**src/rtl/pll_reset_sequencer_if.sv**
```systemverilog
// Control/status bundle between the PLL reset sequencer and the PLL/BUFGCE/consumer side.
// Latency: none, signal grouping only.
// Backpressure: none; all signals are level or single-cycle pulses.
interface pll_reset_sequencer_if #(
  parameter int RELOCK_W = 8
);
  logic                pll_locked;
  logic                restart;
  logic                pll_rst;
  logic                clk_en;
  logic                out_rst_n;
  logic                ready;
  logic                fault;
  logic [2:0]          state;
  logic [RELOCK_W-1:0] relock_count;

  modport master (
    input  pll_locked, restart,
    output pll_rst, clk_en, out_rst_n, ready, fault, state, relock_count
  );

  modport slave (
    output pll_locked, restart,
    input  pll_rst, clk_en, out_rst_n, ready, fault, state, relock_count
  );
endinterface

```
**src/rtl/pll_reset_sequencer.sv**
```systemverilog
// Sequences PLL reset, lock wait, stabilisation and BUFGCE enable; retries, then parks in FAULT.
// Latency: locked_s first high -> clk_en at +STABLE_CYCLES+1, out_rst_n one cycle after clk_en.
// Backpressure: none; restart is honoured on any cycle and overrides every other transition.
module pll_reset_sequencer #(
  parameter int RST_CYCLES    = 16,
  parameter int LOCK_TIMEOUT  = 4096,
  parameter int STABLE_CYCLES = 256,
  parameter int MAX_RETRIES   = 3,
  parameter int CNT_W         = 16,
  parameter int RELOCK_W      = 8
) (
  input  logic                   clk,
  input  logic                   rst_n,
  pll_reset_sequencer_if.master  bus
);

  localparam int RETRY_W = $clog2(MAX_RETRIES + 1);

  localparam logic [CNT_W-1:0]   RST_LAST    = CNT_W'(RST_CYCLES - 1);
  localparam logic [CNT_W-1:0]   LOCK_LAST   = CNT_W'(LOCK_TIMEOUT - 1);
  localparam logic [CNT_W-1:0]   STABLE_LAST = CNT_W'(STABLE_CYCLES - 1);
  localparam logic [RETRY_W-1:0] RETRY_MAX   = RETRY_W'(MAX_RETRIES);
  localparam logic [RETRY_W-1:0] RETRY_ONE   = RETRY_W'(1);
  localparam logic [CNT_W-1:0]   CNT_ONE     = CNT_W'(1);
  localparam logic [RELOCK_W-1:0] RELOCK_ONE = RELOCK_W'(1);

  typedef enum logic [2:0] {
    RESET_PLL = 3'd0,
    WAIT_LOCK = 3'd1,
    STABILIZE = 3'd2,
    RUN       = 3'd3,
    FAULT     = 3'd4
  } state_t;

  logic                locked_q1;
  logic                locked_s;

  state_t              state_q,   state_d;
  logic [CNT_W-1:0]    cnt_q,     cnt_d;
  logic [RETRY_W-1:0]  retries_q, retries_d;
  logic [RELOCK_W-1:0] relock_q,  relock_d;

  logic                pll_rst_q;
  logic                clk_en_q;
  logic                out_rst_n_q;
  logic                ready_q;
  logic                fault_q;

  // Two-flop synchroniser bringing the asynchronous LOCKED into the reference domain.
  always_ff @(posedge clk or negedge rst_n) begin
    if (!rst_n) begin
      locked_q1 <= 1'b0;
      locked_s  <= 1'b0;
    end else begin
      locked_q1 <= bus.pll_locked;
      locked_s  <= locked_q1;
    end
  end

  // Sequencer state, shared cycle counter, retry and lock-loss bookkeeping.
  always_ff @(posedge clk or negedge rst_n) begin
    if (!rst_n) begin
      state_q   <= RESET_PLL;
      cnt_q     <= '0;
      retries_q <= '0;
      relock_q  <= '0;
    end else begin
      state_q   <= state_d;
      cnt_q     <= cnt_d;
      retries_q <= retries_d;
      relock_q  <= relock_d;
    end
  end

  // Next-state logic; every transition clears cnt so it never wraps.
  always_comb begin
    state_d   = state_q;
    cnt_d     = cnt_q + CNT_ONE;
    retries_d = retries_q;
    relock_d  = relock_q;

    case (state_q)
      RESET_PLL: begin
        if (cnt_q == RST_LAST) begin
          state_d = WAIT_LOCK;
          cnt_d   = '0;
        end
      end
      WAIT_LOCK: begin
        // A lock seen on the timeout cycle still wins.
        if (locked_s) begin
          state_d = STABILIZE;
          cnt_d   = '0;
        end else if (cnt_q == LOCK_LAST) begin
          retries_d = retries_q + RETRY_ONE;
          cnt_d     = '0;
          state_d   = ((retries_q + RETRY_ONE) == RETRY_MAX) ? FAULT : RESET_PLL;
        end
      end
      STABILIZE: begin
        if (!locked_s) begin
          state_d = WAIT_LOCK;
          cnt_d   = '0;
        end else if (cnt_q == STABLE_LAST) begin
          state_d   = RUN;
          cnt_d     = '0;
          retries_d = '0;
        end
      end
      RUN: begin
        cnt_d = '0;
        if (!locked_s) begin
          state_d = RESET_PLL;
          if (relock_q != {RELOCK_W{1'b1}}) begin
            relock_d = relock_q + RELOCK_ONE;
          end
        end
      end
      FAULT: begin
        cnt_d = '0;
      end
      default: begin
        state_d = RESET_PLL;
        cnt_d   = '0;
      end
    endcase

    // Restart abandons whatever is in progress but keeps the lock-loss history.
    if (bus.restart) begin
      state_d   = RESET_PLL;
      cnt_d     = '0;
      retries_d = '0;
    end
  end

  // Registered outputs decoded from the next state so they change on the same edge as state.
  always_ff @(posedge clk or negedge rst_n) begin
    if (!rst_n) begin
      pll_rst_q   <= 1'b1;
      clk_en_q    <= 1'b0;
      out_rst_n_q <= 1'b0;
      ready_q     <= 1'b0;
      fault_q     <= 1'b0;
    end else begin
      pll_rst_q   <= (state_d == RESET_PLL);
      clk_en_q    <= (state_d == RUN);
      // Release one cycle after the clock is enabled, assert together with the gate closing.
      out_rst_n_q <= (state_d == RUN) & clk_en_q;
      ready_q     <= (state_d == RUN);
      fault_q     <= (state_d == FAULT);
    end
  end

  assign bus.pll_rst      = pll_rst_q;
  assign bus.clk_en       = clk_en_q;
  assign bus.out_rst_n    = out_rst_n_q;
  assign bus.ready        = ready_q;
  assign bus.fault        = fault_q;
  assign bus.state        = state_q;
  assign bus.relock_count = relock_q;

endmodule

```
**src/flat_wrapper.sv**
```systemverilog
// flat-port wrapper written by rule: the top's interface ports become plain ports
module pll_reset_sequencer_flat 
#(
  parameter int RST_CYCLES    = 16,
  parameter int LOCK_TIMEOUT  = 4096,
  parameter int STABLE_CYCLES = 256,
  parameter int MAX_RETRIES   = 3,
  parameter int CNT_W         = 16,
  parameter int RELOCK_W      = 8
)
  (clk, rst_n, bus_pll_locked, bus_restart, bus_pll_rst, bus_clk_en, bus_out_rst_n, bus_ready, bus_fault, bus_state, bus_relock_count);
  pll_reset_sequencer_if #(.RELOCK_W(RELOCK_W)) bus_i ();
  input  logic clk;
  input  logic rst_n;
  input wire logic [$bits(bus_i.pll_locked)-1:0] bus_pll_locked;
  input wire logic [$bits(bus_i.restart)-1:0] bus_restart;
  output wire logic [$bits(bus_i.pll_rst)-1:0] bus_pll_rst;
  output wire logic [$bits(bus_i.clk_en)-1:0] bus_clk_en;
  output wire logic [$bits(bus_i.out_rst_n)-1:0] bus_out_rst_n;
  output wire logic [$bits(bus_i.ready)-1:0] bus_ready;
  output wire logic [$bits(bus_i.fault)-1:0] bus_fault;
  output wire logic [$bits(bus_i.state)-1:0] bus_state;
  output wire logic [$bits(bus_i.relock_count)-1:0] bus_relock_count;
  assign bus_i.pll_locked = bus_pll_locked;
  assign bus_i.restart = bus_restart;
  assign bus_pll_rst = bus_i.pll_rst;
  assign bus_clk_en = bus_i.clk_en;
  assign bus_out_rst_n = bus_i.out_rst_n;
  assign bus_ready = bus_i.ready;
  assign bus_fault = bus_i.fault;
  assign bus_state = bus_i.state;
  assign bus_relock_count = bus_i.relock_count;
  pll_reset_sequencer #(.RST_CYCLES(RST_CYCLES), .LOCK_TIMEOUT(LOCK_TIMEOUT), .STABLE_CYCLES(STABLE_CYCLES), .MAX_RETRIES(MAX_RETRIES), .CNT_W(CNT_W), .RELOCK_W(RELOCK_W)) u_core (.clk(clk), .rst_n(rst_n), .bus(bus_i));
endmodule
```
**config.mk**
```make
export PLATFORM = asap7
export DESIGN_NAME = pll_reset_sequencer_flat
export DESIGN_NICKNAME = d
export VERILOG_FILES = /design/src/rtl/pll_reset_sequencer_if.sv /design/src/rtl/pll_reset_sequencer.sv /design/src/flat_wrapper.sv
export SDC_FILE = /design/constraint.sdc
export NUM_CORES = 1
export LEC_CHECK = 0
export BUFFER_PORTS_ARGS = -buffer_cell BUFx2_ASAP7_75t_R
export CAP_MARGIN = 20
export CORE_MARGIN = 1
export CORE_UTILIZATION = 35
export CORNER = WC
export CTS_BUF_LIST = BUFx8_ASAP7_75t_R
export CTS_CLUSTER_DIAMETER = 10
export DETAILED_ROUTE_END_ITERATION = 10
export PLACE_DENSITY = 0.53
export SKIP_CTS_REPAIR_TIMING = 1
export SLEW_MARGIN = 5
export SYNTH_ARGS = -nofsm -noshare
export SYNTH_HDL_FRONTEND = slang
export SYNTH_SLANG_ARGS = --single-unit
export TNS_END_PERCENT = 50
```
**constraint.sdc**
```tcl
# times in ps, capacitances in fF
create_clock -name clk -period 420 [get_ports clk]
set_clock_uncertainty 5 [all_clocks]
set_input_delay 84 -clock clk [delete_from_list [all_inputs] [get_ports clk]]
set_output_delay 84 -clock clk [all_outputs]
set_load 2 [all_outputs]
```
==> metrics.txt, run 1 <==
cell taking the most area after synthesis DFFASRHQNx1; Area Overhead vs Synth 32.23%; DIE WIDTH between 10 and 15 um; synthesized area per cell 0.1513 um2; CP max-delay cell OR5x1; RSZ-0062 raised after global routing yes; post-synth cell types 29; DR vias 1968; vias in the first global route roughly 1800; antenna viol nets, final 0; All-Layer GR Usage 0.05756; P_sw about 0.036 mW; gate count of the mapped netlist 180; drt via density just under 6; DR WL M4 about 27 um; Worst Hold End u_core.locked_q1; Setup TNS -6.357 ps; post-synthesis adder-cell area fraction 0; Crit Path Class flop to flop; Leak between 400 and 500 nW; Max stage delay on crit path 98 ps; min cycle time layout ~430 ps; Tightest Pin Transition about 120 ps; Synth Cell Area around 27 um2; I/O Pins 20; internal reg-to-reg setup slack -6 ps; largest net degree at the start of global routing 19; fin area around 36 um2; Yosys Warn Count 1; Final Cycle Share 1.015; DR WL/cell 1.493 um; Clock Power Share 0.527; n_diodes 0; Sw Share 0.2818; Worst Hold Launch bus_pll_locked; RePlAce Congestion 0.5351; nets 280; Synth area leaders DFFASRHQNx1 (47%), OR4x1 (4.9%), NAND2x1 (3.9%); final slew viol count 0; max_slew headroom 0.6170; TritonCTS clock tree built; final setup fails 1; WL final between 500 and 600 um; Post-synth ARST share 1.000; hold path depth 1; sequential area share after synthesis 0.4732; Pint between 0.09 and 0.1 mW; total grt overflow 0; Primary FF master, synth DFFASRHQNx1; wl on M2 a little over 200 um; initial drt markers 58; number of port buffers 19; CTS Sinks 34; CTS Buffer Depth 2; failing checks negative setup slack; Initial Util 0.3603; Compound-Gate Fraction of Synth Area 0.1012; CP required between 400 and 500 ps; post-synthesis xor/xnor area fraction 0.05300; CP startpoint kind flop; full die area between 100 and 150 um2; start of the worst register-to-register path u_core.cnt_q[3]; Final Hold Vio Count 0; fmax 2.345 GHz; DR WL M3 approximately 250 um; Combinational Power Share 0.096; CTS buffer count 5; Core Area approximately 76 um2; pre-CTS setup slack -9.287 ps; Yosys top cell area share 0.4732; H-Tree Depth 2; sequential share of power 0.376; R2R depth 6; Synth Register Bits 34; critical path, cell by cell OR5x1 -> OR3x2 -> BUFx6f -> OAI21x1 -> AND4x1 -> OA21x2; crit path max fanout 5; critical path arrival about 460 ps; worst hold path class input pin to flop; Clk pin slew, worst setup/hold paths 22 ps; DP HPWL 397.3 um; overall power about 0.13 mW; Simple-Gate Fraction of Synth Area 0.3025; reg-to-reg endpoint u_core.bus.pll_rst; status complete, but fails checks; DRC 0; Clock Latency Late Sink between 60 and 70 ps; Root Buffer Master BUFx8; DR pass1 iterations 2; ratio of cells with drive above 1 in the final layout 0.4152; maximum VDD drop around 1.3 mV; Post-DP Area about 34 um2; Die Span Y between 10 and 15 um; fin worst setup slack -6.357 ps; first-pass GRT wire length 833 um; CP endpoint kind flop; Pwr per Cell Area between 3000 and 4000 nW/um2; # rows 32; largest family of logic cells by synthesized area simple AND/OR/NAND/NOR gates; # Max-Cap Violations 0
==> state kept, by name, summed over array words and instances (netlist names) <==
register and count:
u_core.bus.fault 1, u_core.bus.relock_count 8, u_core.retries_q 2, u_core.bus.clk_en 1, u_core.locked_q1 1, u_core.cnt_q 16
u_core.locked_s 1, u_core.bus.out_rst_n 1, u_core.bus.pll_rst 1, u_core.bus.state 2
==> power groups by stage <==
stage	sequential, mW	clock (mW)	combinational (mW)
2_1_floorplan	0.0488	0	0.00760
3_3_place_gp	0.0486	0	0.0115
3_5_place_dp	0.0486	0	0.0116
6_report	0.0475	0.0666	0.0121
4_1_cts	0.0475	0.0677	0.0116
5_1_grt	0.0476	0.0707	0.0130
==> routing by layer <==
| layer | up-vias | track usage | part of all wire |
|---|---|---|---|
| M7 | - | 0 | 0 |
| M6 | 0 | 0 | 0 |
| M5 | 0 | 0.02556 | 0.039 |
| M3 | 64 | 0.1139 | 0.50 |
| M1 | 778 | - | - |
| M4 | 18 | 0.01569 | 0.053 |
| M2 | 1108 | 0.1260 | 0.41 |
==> through the flow <==
stage            util  hold WS, ps  instances
6_report       0.4765        12.38        341
5_1_grt        0.4765        10.03        341
4_1_cts        0.4705        11.17        337
3_5_place_dp   0.4547        63.50        329
3_3_place_gp   0.4547        63.90        329
2_1_floorplan       -        36.16        213
==> placed cells by master, fill, tap and decap left out, types with 6 or more instances in the layout <==
cell type     n
AND2x2        6
AND4x1        8
BUFx2        60
DFFASRHQNx1  34
TIEHIx1      34
AND3x1        9
NAND2x1      12
INVx1        21
OAI21x1       6
XNOR2x2       6
OR3x1         6
OR4x1        13
BUFx8         6
==> cells by family (layout without fill, tap and decap cells) <==
kind of cell    after synthesis  in the layout
flops                        34             34
buf+inv                      32             95
xor+xnor                      9              9
other cells                   1             34
compound gates               22             23
simple gates                 82             82
==> cells in the mapped netlist (all sizes together), types with 4 or more instances <==
cell type,count
XNOR2,6
DFFASRHQN,34
BUF,11
INV,21
AND2,11
OR3,7
OR2,4
OA21,5
AND3,13
NAND2,12
NOR2,5
OR5,5
AND4,8
OAI21,6
OR4,13
==> worst max-delay path, delay by kind of cell (launching register included) <==
kind / cells / cell delay (ps)
simple gates: 3 / 214
flops: 1 / 92
compound gates: 2 / 55
buf+inv: 1 / 31
==> worst max path at each step <==
| stage | startpoint | cells past startpoint | slack [ps] | endpoint |
|---|---|---|---|---|
| after floorplan | u_core.cnt_q[1] | 7 | -37 | u_core.cnt_q[0] |
| after global routing | u_core.cnt_q[4] | 6 | -16 | u_core.bus.pll_rst |
| after detailed placement | u_core.cnt_q[3] | 5 | -9 | u_core.cnt_q[8] |
| final | u_core.cnt_q[3] | 6 | -6 | u_core.bus.pll_rst |
| after CTS | u_core.cnt_q[3] | 5 | -14 | u_core.cnt_q[14] |
| after global placement | u_core.cnt_q[0] | 6 | -9 | u_core.bus.out_rst_n |
==> layout make-up <==
class,instances,area (um2)
fillers,433,39.57
tie cells,34,1.487
multi-input cells,114,12.67
well taps,64,1.866
repair buffers,66,4.986
clock inverters,2,0.1458
flip-flops and latches,34,12.89
inverters,21,0.9185
clock buffers,6,1.050
Power figures use the tool's default switching activity.
==> inputs of run 2 (changes only) <==
Settings changed: CORE_UTILIZATION 35 to 55, PLACE_DENSITY 0.53 to 0.76, SKIP_CTS_REPAIR_TIMING 1 to not set.
==> metrics.txt, run 2 (synthesis results as in run 1) <==
Final Cycle Share 0.9917 (was 1.015); status completed (was complete, but fails checks); CP max-delay cell OR5x1 (unchanged); RSZ-0062 raised after global routing yes (unchanged); CP endpoint kind flop (unchanged); CTS Sinks 34 (unchanged); ratio of cells with drive above 1 in the final layout 0.3985 (was 0.4152); critical path, cell by cell OR5x1 -> OR3x2 -> OA21x2 -> OA31x2 -> AND2x2 (was OR5x1 -> OR3x2 -> BUFx6f -> OAI21x1 -> AND4x1 -> OA21x2); fin worst setup slack 3.468 ps (was -6.357 ps); initial drt markers 19 (was 58); Clock Latency Late Sink 67 ps (about the same); # Max-Cap Violations 0 (unchanged); Leak 416.4 nW (was 432.4 nW); worst hold path class input pin to flop (unchanged); RePlAce Congestion 0.5356 (was 0.5351); H-Tree Depth 2 (unchanged); crit path max fanout 8 (was 5); Pwr per Cell Area 3474 nW/um2 (was 3506 nW/um2); Initial Util 0.5792 (was 0.3603); CP startpoint kind flop (unchanged); Core Area 47.02 um2 (was 75.58 um2); Die Span Y 9.036 um (was 10.82 um); DR WL/cell 1.467 um (was 1.493 um); internal reg-to-reg setup slack 3 ps (was -6 ps); Final Hold Vio Count 0 (unchanged); Max stage delay on crit path 95 ps (was 98 ps); largest net degree at the start of global routing 32 (was 19); Tightest Pin Transition 200.6 ps (was 122.6 ps); Top reg by flops u_core.cnt_q (unchanged); CP top delay family simple AND/OR/NAND/NOR gates (unchanged); hold path depth 1 (unchanged); Root Buffer Master BUFx8 (unchanged); maximum VDD drop 1.258 mV (was 1.266 mV); nets 274 (was 280); max FFs per register 16 (unchanged); Area Overhead vs Synth 28.54% (was 32.23%); DRC 0 (unchanged); Worst Hold End u_core.locked_q1 (unchanged); TritonCTS clock tree built (unchanged); WL final 471 um (was 509 um); final slew viol count 0 (unchanged); wl on M2 166 um (was 207 um); DIE WIDTH 9.036 um (was 10.82 um); antenna viol nets, final 0 (unchanged); filler instances 251 (was 433); I/O Pins 20 (unchanged); total grt overflow 0 (unchanged); full die area 81.65 um2 (was 117.1 um2); first-pass GRT wire length 797 um (was 833 um); Setup TNS 0 ps (was -6.357 ps); DR WL M3 248 um (was 254 um); Crit Path Class flop to flop (unchanged); start of the worst register-to-register path u_core.cnt_q[0] (was u_core.cnt_q[3]); reg-to-reg endpoint u_core.cnt_q[0] (was u_core.bus.pll_rst); fmax 2.401 GHz (was 2.345 GHz); Worst Hold Launch bus_pll_locked (unchanged); R2R depth 5 (was 6); pre-CTS setup slack -9.523 ps (was -9.287 ps); n_diodes 0 (unchanged); DP HPWL 363.1 um (was 397.3 um); max_slew headroom 0.3730 (was 0.6170); CTS buffer count 5 (unchanged); min cycle time layout 416.5 ps (was 426.4 ps); most common cell after layout, fill and taps aside BUFx2 (unchanged); DR WL M4 44 um (was 27 um); final setup fails 0 (was 1); WP buf/inv 0 (was 1); Post-CTS Setup Repair Bufs 0; DR pass1 iterations 2 (unchanged); number of port buffers 19 (unchanged); DR vias 1959 (was 1968); drt via density 6.103 (was 5.771); most frequent cells in the layout BUFx2 (57), DFFASRHQNx1 (34), TIEHIx1 (34) (was BUFx2 (60), DFFASRHQNx1 (34), TIEHIx1 (34)); CTS Buffer Depth 2 (unchanged); hold buffers post-CTS 0; CP required 478 ps (was 454 ps); All-Layer GR Usage 0.07878 (was 0.05756); Clk pin slew, worst setup/hold paths 22 ps (about the same); vias in the first global route 1856 (was 1847); # rows 25 (was 32); Crit. path cell count 5 (was 6); critical path arrival 475 ps (was 460 ps)
run 2: metal layers:
metal / track usage / part of all wire / up-vias
M7: 0 / 0 / -
M6: 0 / 0 / 0
M5: 0.02563 / 0.023 / 0
M4: 0.03073 / 0.093 / 15
M3: 0.1637 / 0.53 / 104
M2: 0.1643 / 0.35 / 1074
M1: - / - / 766
run 2: what timing repair did:
action	CTS	global route
cloned	1	0
gates resized for setup	0	0
setup endpoints to repair	16	11
hold endpoints to repair	0	0
pin swaps	3	7
run 2: cell type report:
class | count | area (um2) | share of cell area
Clock buffer | 5 | 0.8748 | 0.02499
Clock inverter | 3 | 0.2479 | 0.007080
Inverter | 21 | 0.9185 | 0.02624
Multi-Input combinational cell | 114 | 12.66 | 0.3615
Sequential cell | 34 | 12.89 | 0.3682
Tap cell | 50 | 1.458 | 0.04165
Tie cell | 34 | 1.487 | 0.04248
Timing Repair Buffer | 60 | 4.476 | 0.1279
run 2: how the worst max path moves through the flow:
stage | to | startpoint | slack (ps)
3_3_place_gp | u_core.cnt_q[5] | u_core.cnt_q[3] | -2
5_1_grt | u_core.cnt_q[0] | u_core.cnt_q[0] | -5
6_report | u_core.cnt_q[0] | u_core.cnt_q[0] | 3
4_1_cts | u_core.cnt_q[0] | u_core.cnt_q[3] | 2
3_5_place_dp | u_core.cnt_q[0] | u_core.cnt_q[3] | -10
2_1_floorplan | u_core.cnt_q[0] | u_core.cnt_q[1] | -37
run 2: power breakdown:
| part | switching (mW) | internal (mW) |
|---|---|---|
| Clock | 0.0281 | 0.0343 |
| Combinational | 0.00699 | 0.00449 |
| Sequential | 0.00111 | 0.0463 |
| Total | 0.0362 | 0.0850 |
run 2: per-stage QoR:
| step | hold WS, ps | util | total power [mW] | std cells | cell area [um2] |
|---|---|---|---|---|---|
| after floorplan | 36.16 | - | 0.05642 | 213 | 28.68 |
| after global placement | 64.38 | 0.7160 | 0.05974 | 312 | 33.67 |
| after detailed placement | 63.49 | 0.7160 | 0.06002 | 312 | 33.67 |
| after CTS | 10.86 | 0.7445 | 0.1229 | 321 | 35.01 |
| after global routing | 9.059 | 0.7445 | 0.1258 | 321 | 35.01 |
| final | 11.72 | 0.7445 | 0.1216 | 321 | 35.01 |
